<file path="config.mk">
export PLATFORM = asap7
export DESIGN_NAME = alu_seq_control
export DESIGN_NICKNAME = d
export VERILOG_FILES = /design/src/rtl/alu_seq_control.sv
export SDC_FILE = /design/constraint.sdc
export NUM_CORES = 1
export LEC_CHECK = 0
export BUFFER_PORTS_ARGS = -buffer_cell BUFx2_ASAP7_75t_R
export CAP_MARGIN = 5
export CORE_UTILIZATION = 40
export CORNER = WC
export CTS_BUF_LIST = BUFx4_ASAP7_75t_R BUFx8_ASAP7_75t_R BUFx16f_ASAP7_75t_R
export CTS_CLUSTER_DIAMETER = 8
export DETAILED_ROUTE_END_ITERATION = 6
export SETUP_SLACK_MARGIN = 15.0
export SKIP_CTS_REPAIR_TIMING = 1
export SLEW_MARGIN = 20
export SYNTH_ARGS = -nofsm -noshare
export SYNTH_HDL_FRONTEND = slang
export SYNTH_SLANG_ARGS = --single-unit
</file>
<file path="constraint.sdc">
# times in ps, capacitances in fF
create_clock -name clk -period 410 [get_ports clk]
set_clock_uncertainty 15 [all_clocks]
set_input_delay 41 -clock clk [delete_from_list [all_inputs] [get_ports clk]]
set_output_delay 41 -clock clk [all_outputs]
set_load 2 [all_outputs]
</file>
<file path="src/rtl/alu_seq_control.sv">
// Vector ALU sequencer: splits one vector instruction into lane-group phases,
// drives operand selects / result strobes and maps the opcode to the lane ALU.
module alu_seq_control #(
  parameter  int NUM_ELEMS = 8,
  parameter  int LANES     = 4,
  localparam int PHASES    = (NUM_ELEMS + LANES - 1) / LANES,
  localparam int PW        = (PHASES > 1) ? $clog2(PHASES) : 1,
  localparam int SW        = $clog2(PHASES + 1)
) (
  input  logic              clk,
  input  logic              reset,
  input  logic              alu_start,
  input  logic [3:0]        alu_op,
  input  logic              alu_stall,
  output logic              alu_busy,
  output logic              alu_rdy,
  output logic              alu_err,
  output logic [PHASES-1:0] out_en,
  output logic [PW-1:0]     in_sel_a,
  output logic [SW-1:0]     in_sel_b,
  output logic [3:0]        int_alu_op
);

  localparam logic [3:0] OP_SUM    = 4'd0;
  localparam logic [3:0] OP_SUBS   = 4'd1;
  localparam logic [3:0] OP_AND    = 4'd2;
  localparam logic [3:0] OP_OR     = 4'd3;
  localparam logic [3:0] OP_XOR    = 4'd5;
  localparam logic [3:0] OP_LSHIFT = 4'd6;
  localparam logic [3:0] OP_RSHIFT = 4'd7;
  localparam logic [3:0] OP_LROT   = 4'd9;
  localparam logic [3:0] OP_RROT   = 4'd10;

  typedef enum logic [1:0] {IDLE, RUN, DONE} state_t;

  state_t        state_q;
  logic [PW-1:0] ph_q;
  logic [3:0]    op_q;
  logic          run, scalar;

  function automatic logic illegal(input logic [3:0] op);
    return op[3:1] == 3'b111;
  endfunction

  always_ff @(posedge clk) begin
    if (reset) begin
      state_q <= IDLE;
      ph_q    <= '0;
      op_q    <= '0;
    end else begin
      case (state_q)
        IDLE: if (alu_start) begin
          op_q    <= alu_op;
          ph_q    <= '0;
          state_q <= illegal(alu_op) ? DONE : RUN;
        end
        RUN: if (!alu_stall) begin
          // Last phase leaves straight to DONE; the counter never wraps.
          if (ph_q == PW'(PHASES - 1)) state_q <= DONE;
          else                         ph_q    <= ph_q + 1'b1;
        end
        DONE:    state_q <= IDLE;
        default: state_q <= IDLE;
      endcase
    end
  end

  assign run      = (state_q == RUN);
  assign alu_busy = (state_q != IDLE);
  assign alu_rdy  = (state_q == DONE);
  assign alu_err  = alu_rdy & illegal(op_q);
  assign in_sel_a = run ? ph_q : '0;

  for (genvar g = 0; g < PHASES; g++) begin : g_en
    assign out_en[g] = run & ~alu_stall & (ph_q == PW'(g));
  end

  always_comb begin
    scalar = 1'b0;
    case (op_q)
      4'b0000, 4'b0010, 4'b0100, 4'b1011, 4'b1101: scalar = 1'b1;
      default:                                     scalar = 1'b0;
    endcase
  end

  // Select value PHASES routes the scalar broadcast into the B operand.
  always_comb begin
    in_sel_b = '0;
    if (alu_busy && scalar) in_sel_b = SW'(PHASES);
    else if (run)           in_sel_b = SW'(ph_q);
  end

  always_comb begin
    int_alu_op = OP_OR;
    case (op_q)
      4'b0000, 4'b0001: int_alu_op = OP_AND;
      4'b0010, 4'b0011: int_alu_op = OP_OR;
      4'b0100, 4'b0101: int_alu_op = OP_XOR;
      4'b0110:          int_alu_op = OP_RSHIFT;
      4'b0111:          int_alu_op = OP_LSHIFT;
      4'b1000:          int_alu_op = OP_RROT;
      4'b1001:          int_alu_op = OP_LROT;
      4'b1010, 4'b1011: int_alu_op = OP_SUM;
      4'b1100, 4'b1101: int_alu_op = OP_SUBS;
      default:          int_alu_op = OP_OR;
    endcase
  end

endmodule

</file>
# == Yosys cells after proc, flatten, opt, wreduce, memory -nomap -nowiden ==
# Memories as Yosys holds them, arrays and structs flattened. A register that Yosys moved wholly into a read port is not among the register bits.
# Cells that the tools add are included.
# op_classes
add_sub_neg,1
eq_ne,11
mux,15
bitwise,6
reduce_logical,9
# op_table
operator,n
two-way mux 2 bit,5
"== test 4 bit, second input constant",2
two-way mux 4 bit,2
"== test 3 bit, second input constant",2
two-way mux 1 bit,6
"!= test 2 bit, second input constant",3
AND reduction 3 bit,2
OR reduction 5 bit,1
bitwise AND 1 bit,4
"== test 4 x 2 -> 1 bit, second input constant",1
"== test 4 x 3 -> 1 bit, second input constant",1
zero test 4 bit,1
case mux 2 bit (2 select lines),1
nonzero test 2 bit,2
"== test 2 x 1 -> 1 bit, second input constant",1
"== test 2 bit, second input constant",1
zero test 2 bit,1
inverter 1 bit,2
case mux 1 bit (2 select lines),1
AND reduction 2 bit,1
"adder 1 bit, second input constant",1
logical AND 1 bit,1
# word_totals
regBits,7
mem_bits_ro,64
out_inout_bits,12
memories,1
# mem_list
name,depth,width,rd,rd_ports_with_merged_regs,write_ports,line_no,source
(no name shown),16,4,1,1,0,95,case (op_q)

# == Depth between registers and ports, before layout ==
# Gate-level depths: netlist of the first run.
# logic_depth
word_depth,5
depth_mapped,7
ltp_nobuf,5

# == Worst setup path before layout of the first run ==
# OpenSTA, ideal clock, no wires.
# synth_path
kind,reg-to-reg
startpoint,reg state_q[0]
endpoint,"reg, netlist name int_alu_op[1]"
setup_time_ps,29.9
arrival_time_ps,307.3
required_ps,365.1
slack_ps,57.8
stages_incl_launch_ff,8
path_buffers,2
path_cell_list,DFFHQNx1 > BUFx6f > NAND3x2 > OR2x2 > OA211x2 > BUFx6f > AO21x1 > AOI22x1
# synth_via
elab_chain_len,4
# synth_lines
item,line_no,source
from (decl),36,state_t state_q;
from (signal assigned),55,state_q <= illegal(alu_op) ? DONE : RUN;
zero test 2 bit,51,case (state_q)
AND reduction 2 bit (no line),--,
two-way mux 4 bit (no line) (2 in series),--,
# Every way passes these cells.
# A chain may end at the register's enable or synchronous reset.

# == Worst setup path after layout of the first run ==
# layout_path
startpoint,reg state_q[1]
endpoint,out in_sel_b[0]
# layout_via
elab_chain_len,3
# layout_lines
item,line_no,source
== test 2 x 1 -> 1 bit / nonzero test 2 bit (equally long branches),"68, 69",
two-way mux 1 bit / logical AND 1 bit (equally long branches),"90, 89",
two-way mux 2 bit (*),89,if (alu_busy && scalar) in_sel_b = SW'(PHASES);
to (decl),20,"output logic [SW-1:0] in_sel_b,"
# Mark *: on every way between the ends. The rest lies on a longest branch, timed or not.

==> impl_metrics.yaml, run 1 <==
sta:
  finalSetupTns_ps: 0
  setup_viol: 0
  fmax_mhz: 2600
  maxSlewViolCount: 0
  tightestPinTransition_ps: 104
  rsz0062_at_grt: "yes"
  fin_crit_sh: 0.938
  holdWs_ps: 7.99
  period_needed_ps: 384
  slew-limit-headroom: 0.674
  hold_viol: 0
die:
  rows: 17
  die_width_um: 6.86
  core_area_sq_um: 22.1
  io_pins: 20
  die_area_sq_um: 47.1
  start_util: 0.429
  fp.dieH_um: 6.86
finish:
  stdcell_count: 139
  drive_gt1_frac: 0.486
  area_growth_pct: 29.3
  antennaDiodeCount: 0
  fillCellCount: 122
  seq_area_sq_um: 3.22
  nets: 114
  multi_input_area_sq_um: 4.83
  utilization: 0.555
placement:
  io_buffers: 19
  placed_cells: 130
  place.gp.congestion: 0.488
  dp_hpwl_um: 136
setup_path:
  end_kind: "output pin"
  r2r_setup_slack_ps: 27
  reg2reg_from: "state_q[1]"
  cp_max_fo: 4
  r2r-end: "int_alu_op[0]"
  worstPathRequired_ps: 354
  worstPathArrival_ps: 328
  startpoint_type: "register"
  ff2ff_path_depth: 6
  critPathKind: "register to output pin"
clocking:
  cts_buffers: 3
  htree_levels: 1
  clock_sinks: 11
  path_clk_slew_ps: 23
  insertion_delay_ps: 68
  tritoncts: "done"
  max-clock-path-buffers: 2
  cts-root-buf: "BUFx4"
synthesis:
  synth_area_leaders: "DFFHQNx1, INVx1, OA211x2"
  ys_ff_latch: 11
  yosysTopAreaCellShare: 0.339
  yosys_warnings: 1
  yosysMostFrequentCell: "INVx1"
  synth_area_leader_cell: "DFFHQNx1"
  synth_cells: 81
  synth-async-reset-ratio: 0
  synth_ff_type: "DFFHQNx1"
  syn_avg_cell_area_sq_um: 0.117
  yosys-top-cells-count: "INVx1, DFFHQNx1, NAND2x1"
  ys_seq_area_frac: 0.339
  ys_types: 24
  postSynthNetCount: 89
  netlist_area_sq_um: 9.46
routing:
  dr.pass1.iters: 2
  wl_um: 168
  viasPerCell: 5.27
  wl_per_cell_um: 1.21
  vias: 732
  drtIter0Drc: 15
  ant_nets: 0
  drc_errors: 0
pwr:
  switchingPower_mw: 0.0208
  seq_power_share: 0.413
  p_leak_nw: 149
  p_per_area_nw_per_um2: 6070
  ir_drop_uv: 2200
  intPower_mw: 0.0533
  sw_frac_of_total: 0.280
  p_comb_frac: 0.295
  power_frac_clock: 0.292
  power_mw: 0.0743
grt:
  grt_remaining_overflow: 0
  grt_use_total: 0.0449
  grt_max_degree: 11
  grt_pass1_vias: 717
  grt_pass1_wl_um: 282
status:
  status: "finished clean"
worst_hold_path:
  hp-start: "reset"
  min_path_type: "input pin to register"
  min_path_cells: 3
  whs_endpoint: "state_q[0]"
job:
  drv_cap: 0
## logic make-up (layout without fill, tap and decap cells)
family,after synthesis,after routing,synth area share
buf+inv,24,48,0.157
simple gates,31,31,0.330
compound gates,15,15,0.174
flops,11,11,0.339
## placed cells by master, fill, tap and decap left out
cell type / synthesis / layout
AND2x2: 4 / 4
AND3x1: 1 / 1
AND3x2: 1 / 1
AND4x1: 4 / 4
AND4x2: 2 / 2
AO21x1: 4 / 4
AO32x1: 1 / 1
AOI22x1: 2 / 2
BUFx2: 2 / 24
BUFx3: 0 / 1
BUFx4: 0 / 4
BUFx6f: 3 / 1
DFFHQNx1: 11 / 10
DFFHQNx2: 0 / 1
INVx1: 18 / 17
INVx2: 0 / 1
NAND2x1: 5 / 4
NAND2x2: 0 / 1
NAND3x2: 1 / 1
NOR2x1: 4 / 4
OA211x2: 4 / 4
OA21x2: 3 / 3
OAI21x1: 1 / 1
OR2x2: 2 / 2
OR3x1: 4 / 4
OR4x1: 1 / 1
OR4x2: 1 / 1
OR5x1: 1 / 1
## metal layers
layer	share of wire	global-route usage	wire length [um]	up-vias
M5	0.042	0.0245	7	0
M7	0	0	0	-
M3	0.45	0.0779	76	36
M6	0	0	0	0
M4	0.065	0.0240	11	15
M2	0.43	0.0955	73	367
M1	-	-	-	314
## power groups by stage
stage | Sequential (mW) | Clock [mW] | Combinational, mW
after floorplan | 0.0311 | 0 | 0.0174
after global placement | 0.0320 | 0 | 0.0197
after detailed placement | 0.0320 | 0 | 0.0197
after CTS | 0.0312 | 0.0217 | 0.0197
after global routing | 0.0309 | 0.0229 | 0.0229
final | 0.0307 | 0.0217 | 0.0219
## metrics by stage
stage	instance area, sq um	setup WS, ps
after floorplan	9.46	57.8
after global placement	11.3	46.6
after detailed placement	11.3	40.9
after CTS	11.7	-23.4
after global routing	12.2	11.6
final	12.2	25.6
## critical path, stage by stage (launching register included)
cell and delay, ps:
DFFHQNx2 104, BUFx6f 37, INVx1 19, OR3x1 41, NOR2x1 23, BUFx2 35
## worst max-delay path by stage
stage / start / endpoint / slack (ps) / depth (start not counted)
2_1_floorplan: state_q[0] / int_alu_op[1] / 58 / 7
3_3_place_gp: state_q[1] / int_alu_op[0] / 47 / 5
3_5_place_dp: state_q[1] / int_alu_op[0] / 41 / 5
4_1_cts: state_q[0] / alu_err / -23 / 5
5_1_grt: state_q[1] / in_sel_b[0] / 12 / 5
6_report: state_q[1] / in_sel_b[0] / 26 / 5
## final cells by class
cell class | instances | share of cell area
sequential | 11 | 0.263
timing repair buffer | 26 | 0.162
multi-input combinational | 46 | 0.395
inverter | 18 | 0.0656
clock buffer | 4 | 0.0334
tap | 34 | 0.0810
## sequential cells by signal (all words and copies together), names as in the netlist
signal and cells:
state_q 2, int_alu_op 4, ph_q 1, op_q 4
(Power assumes the default switching activity.)
==> run 2: changes to the inputs <==
- CELL_PAD_IN_SITES_DETAIL_PLACEMENT: unset -> 1
- CELL_PAD_IN_SITES_GLOBAL_PLACEMENT: unset -> 2
- CORE_UTILIZATION: 40 -> 31
- PLACE_DENSITY_LB_ADDON: unset -> 0.1
==> impl_metrics.yaml, run 2 (synthesized netlist as in run 1, its figures left out) <==
sta:
  fmax_mhz: 2570
  tightestPinTransition_ps: 100
  slew-limit-headroom: 0.687
  rsz0062_at_grt: "yes"
  maxSlewViolCount: 0
  hold_viol: 0
  setup_viol: 0
  layout_setup_ws_ps: 20.8
  fin_crit_sh: 0.949
  finalSetupTns_ps: 0
  period_needed_ps: 389
die:
  rows: 20
  io_pins: 20
  start_util: 0.321
  die_width_um: 7.52
  fp.dieH_um: 7.52
  die_area_sq_um: 56.6
  core_area_sq_um: 29.5
routing:
  ant_nets: 0
  wl_m4_um: 13
  wl_um: 191
  wl_m3_um: 83
  drc_errors: 0
  dr.pass1.iters: 2
  wl_per_cell_um: 1.32
  vias: 748
  drtIter0Drc: 12
  wl_m2_um: 78
  viasPerCell: 5.16
grt:
  grt_pass1_vias: 716
  grt_max_degree: 11
  grt_pass1_wl_um: 311
  grt_remaining_overflow: 0
  grt_use_total: 0.0430
job:
  drv_cap: 0
clocking:
  cts-root-buf: "BUFx4"
  max-clock-path-buffers: 2
  insertion_delay_ps: 69
  cts_buffers: 3
  htree_levels: 1
  clock_sinks: 11
  path_clk_slew_ps: 24
  tritoncts: "done"
pwr:
  switchingPower_mw: 0.0213
  p_leak_nw: 148
  p_comb_frac: 0.286
  sw_frac_of_total: 0.286
  p_per_area_nw_per_um2: 6050
  ir_drop_uv: 2430
  power_frac_clock: 0.297
  intPower_mw: 0.0531
  seq_power_share: 0.417
status:
  status: "finished clean"
setup_path:
  end_kind: "output pin"
  startpoint_type: "register"
  r2r_setup_slack_ps: 26
  reg2reg_from: "state_q[1]"
  worstPathRequired_ps: 354
  worstPathArrival_ps: 333
  crit_path_start: "state_q[0]"
  r2r-end: "int_alu_op[0]"
  ff2ff_path_depth: 6
  critPathKind: "register to output pin"
  cp_max_fo: 5
finish:
  stdcell_count: 145
  multi_input_area_sq_um: 4.77
  seq_area_sq_um: 3.22
  final_common_cell: "BUFx2"
  fillCellCount: 212
  nets: 114
  most-common-layout-cells: "BUFx2, INVx1, DFFHQNx1"
  drive_gt1_frac: 0.476
  antennaDiodeCount: 0
  area_growth_pct: 30.4
placement:
  place.gp.congestion: 0.477
  dp_hpwl_um: 155
  io_buffers: 19
  dp_slack_ps: 35.5
  placed_cells: 136
worst_hold_path:
  whs_endpoint: "state_q[0]"
  min_path_cells: 3
  min_path_type: "input pin to register"
  hp-start: "reset"
run 2: cell types whose count changed in the layout (fill, tap and decap cells not counted):
cell,delta
BUFx2,+1
BUFx3,-1
NAND2x1,+1
NAND2x2,-1
run 2: layout make-up:
| class | instances | share of cell area |
|---|---|---|
| Multi-Input combinational cell | 46 | 0.387 |
| Clock buffer | 4 | 0.0331 |
| Tap cell | 40 | 0.0946 |
| Inverter | 18 | 0.0650 |
| Timing Repair Buffer | 26 | 0.160 |
| Sequential cell | 11 | 0.261 |
run 2: routing by layer:
layer | global-route usage | up-vias | part of all wire
M5 | 0.0360 | 0 | 0.079
M2 | 0.0910 | 391 | 0.41
M3 | 0.0721 | 29 | 0.43
M6 | 0 | 0 | 0
M7 | 0 | - | 0
M1 | - | 314 | -
M4 | 0.0158 | 14 | 0.068
run 2: worst max-delay path, cell delays in order, from the launching register on:
cell and delay [ps]:
DFFHQNx1 101, INVx1 39, OR5x1 78, INVx1 15, BUFx2 31
run 2: through the flow:
| stage | hold slack (ps) | power, mW | utilization | instance area [sq um] |
|---|---|---|---|---|
| finish | 4.98 | 0.0746 | 0.419 | 12.3 |
| global route | 5.66 | 0.0773 | 0.419 | 12.3 |
| CTS | -17.2 | 0.0735 | 0.403 | 11.9 |
| detailed placement | 58.7 | 0.0520 | 0.389 | 11.5 |
| global placement | 58.7 | 0.0520 | 0.389 | 11.5 |
| floorplan | 20.9 | 0.0485 | - | 9.46 |
run 2: power by group through the flow:
stage,clock (mW),combinational (mW),sequential [mW]
2_1_floorplan,0,0.0174,0.0311
3_3_place_gp,0,0.0198,0.0322
3_5_place_dp,0,0.0198,0.0322
4_1_cts,0.0223,0.0198,0.0314
5_1_grt,0.0235,0.0225,0.0313
6_report,0.0222,0.0213,0.0311
run 2: worst max-delay path by stage:
stage,end,slack (ps),cells after the start
2_1_floorplan,int_alu_op[1],58,7
3_3_place_gp,int_alu_op[0],42,5
3_5_place_dp,int_alu_op[0],35,5
4_1_cts,in_sel_b[0],-25,5
5_1_grt,alu_err,7,4
6_report,alu_err,21,4
==> run 3: changes to the inputs <==
- HOLD_SLACK_MARGIN: unset -> 12.0
- REMOVE_ABC_BUFFERS: unset -> 1
==> impl_metrics.yaml, run 3 (synthesized netlist as in run 1, its figures left out) <==
finish:
  stdcell_count: 149
  seq_area_sq_um: 3.21
  utilization: 0.432
  finalInstanceArea_sq_um: 12.7
  final_common_cell: "BUFx2"
  nets: 118
  antennaDiodeCount: 0
  most-common-layout-cells: "BUFx2, INVx1, DFFHQNx1"
  area_growth_pct: 34.4
  fillCellCount: 215
  drive_gt1_frac: 0.514
  multi_input_area_sq_um: 4.84
die:
  die_width_um: 7.52
  core_area_sq_um: 29.5
  rows: 20
  io_pins: 20
  fp.dieH_um: 7.52
  start_util: 0.321
  die_area_sq_um: 56.6
grt:
  grt_max_degree: 11
  grt_pass1_vias: 755
  grt_remaining_overflow: 0
  grt_pass1_wl_um: 326
  grt_use_m4: 0.0252
  grt_use_m2: 0.0874
  grt_busiest_layer: "M2"
  grt_use_total: 0.0450
  grt_util_m3: 0.0852
pwr:
  power_mw: 0.0760
  p_per_area_nw_per_um2: 5980
  p_leak_nw: 156
  ir_drop_uv: 2390
clocking:
  insertion_delay_ps: 69
  path_clk_slew_ps: 25
  max-clock-path-buffers: 2
  cts-root-buf: "BUFx4"
  clock_sinks: 11
  tritoncts: "done"
  htree_levels: 1
  cts_buffers: 3
sta:
  maxSlewViolCount: 0
  period_needed_ps: 389
  slew-limit-headroom: 0.665
  tightestPinTransition_ps: 107
  finalSetupTns_ps: 0
  hold_viol: 0
  fmax_mhz: 2570
  layout_setup_ws_ps: 20.9
  fin_crit_sh: 0.949
  setup_viol: 0
  rsz0062_at_grt: "yes"
  holdWs_ps: 15.1
routing:
  drc_errors: 0
  wl_per_cell_um: 1.35
  dr.pass1.iters: 2
  drtIter0Drc: 25
  viasPerCell: 5.23
  wl_um: 201
  vias: 779
  ant_nets: 0
worst_hold_path:
  min_path_type: "input pin to register"
setup_path:
  worstPathRequired_ps: 445
  crit_path_frequent_cell: "BUFx2"
  worstPathArrival_ps: 424
  critPathKind: "register to register"
  path_cells: "BUFx2 > BUFx2 > NAND3x2 > AO21x2 > NAND2x2 > OR3x1 > NAND2x1"
  startpoint_type: "register"
  end_kind: "register"
  slowest_stage: "DFFHQNx1"
  max_stage_delay_ps: 90
  cp_max_fo: 10
job:
  drv_cap: 0
placement:
  dp_hpwl_um: 157
  placed_cells: 136
  place.gp.congestion: 0.478
  dpl_cell_area_sq_um: 11.5
  io_buffers: 19
  dp_slack_ps: 47.8
status:
  status: "finished clean"
## run 3: area by class of cell
class | instances | area share
timing repair buffer | 30 | 0.178
multi-input combinational | 46 | 0.381
tap | 40 | 0.0917
sequential | 11 | 0.252
inverter | 18 | 0.0654
clock buffer | 4 | 0.0321
## run 3: final timing paths
check                           cells after the start       endpoint  startpoint  slack [ps]
worst max-delay path                                7  int_alu_op[0]  state_q[0]          21
worst min register to register                      2     state_q[1]  state_q[1]         106
worst max register to register                      7  int_alu_op[0]  state_q[0]          21
worst min-delay path                                2        op_q[3]   alu_op[3]          15
## run 3: routing by layer
| layer | routed length, um | up-vias |
|---|---|---|
| M6 | 0 | 0 |
| M7 | 0 | - |
| M4 | 17 | 13 |
| M1 | - | 322 |
| M5 | 9 | 0 |
| M3 | 95 | 33 |
| M2 | 79 | 411 |
## run 3: worst max-delay path, delay by kind of cell, from the launching register on
family | cells | cell delay [ps]
and+or+nand+nor | 4 | 136
DFF | 1 | 90
buffers and inverters | 2 | 75
AOI/OAI and AO/OA | 1 | 52
## run 3: power by group
group	switching (mW)	internal (mW)	total (mW)	leakage, nW
Clock	0.00865	0.0136	0.0223	6.60
Combinational	0.0116	0.0113	0.0230	119
Sequential	0.00169	0.0290	0.0307	30.9
Total	0.0220	0.0539	0.0760	156
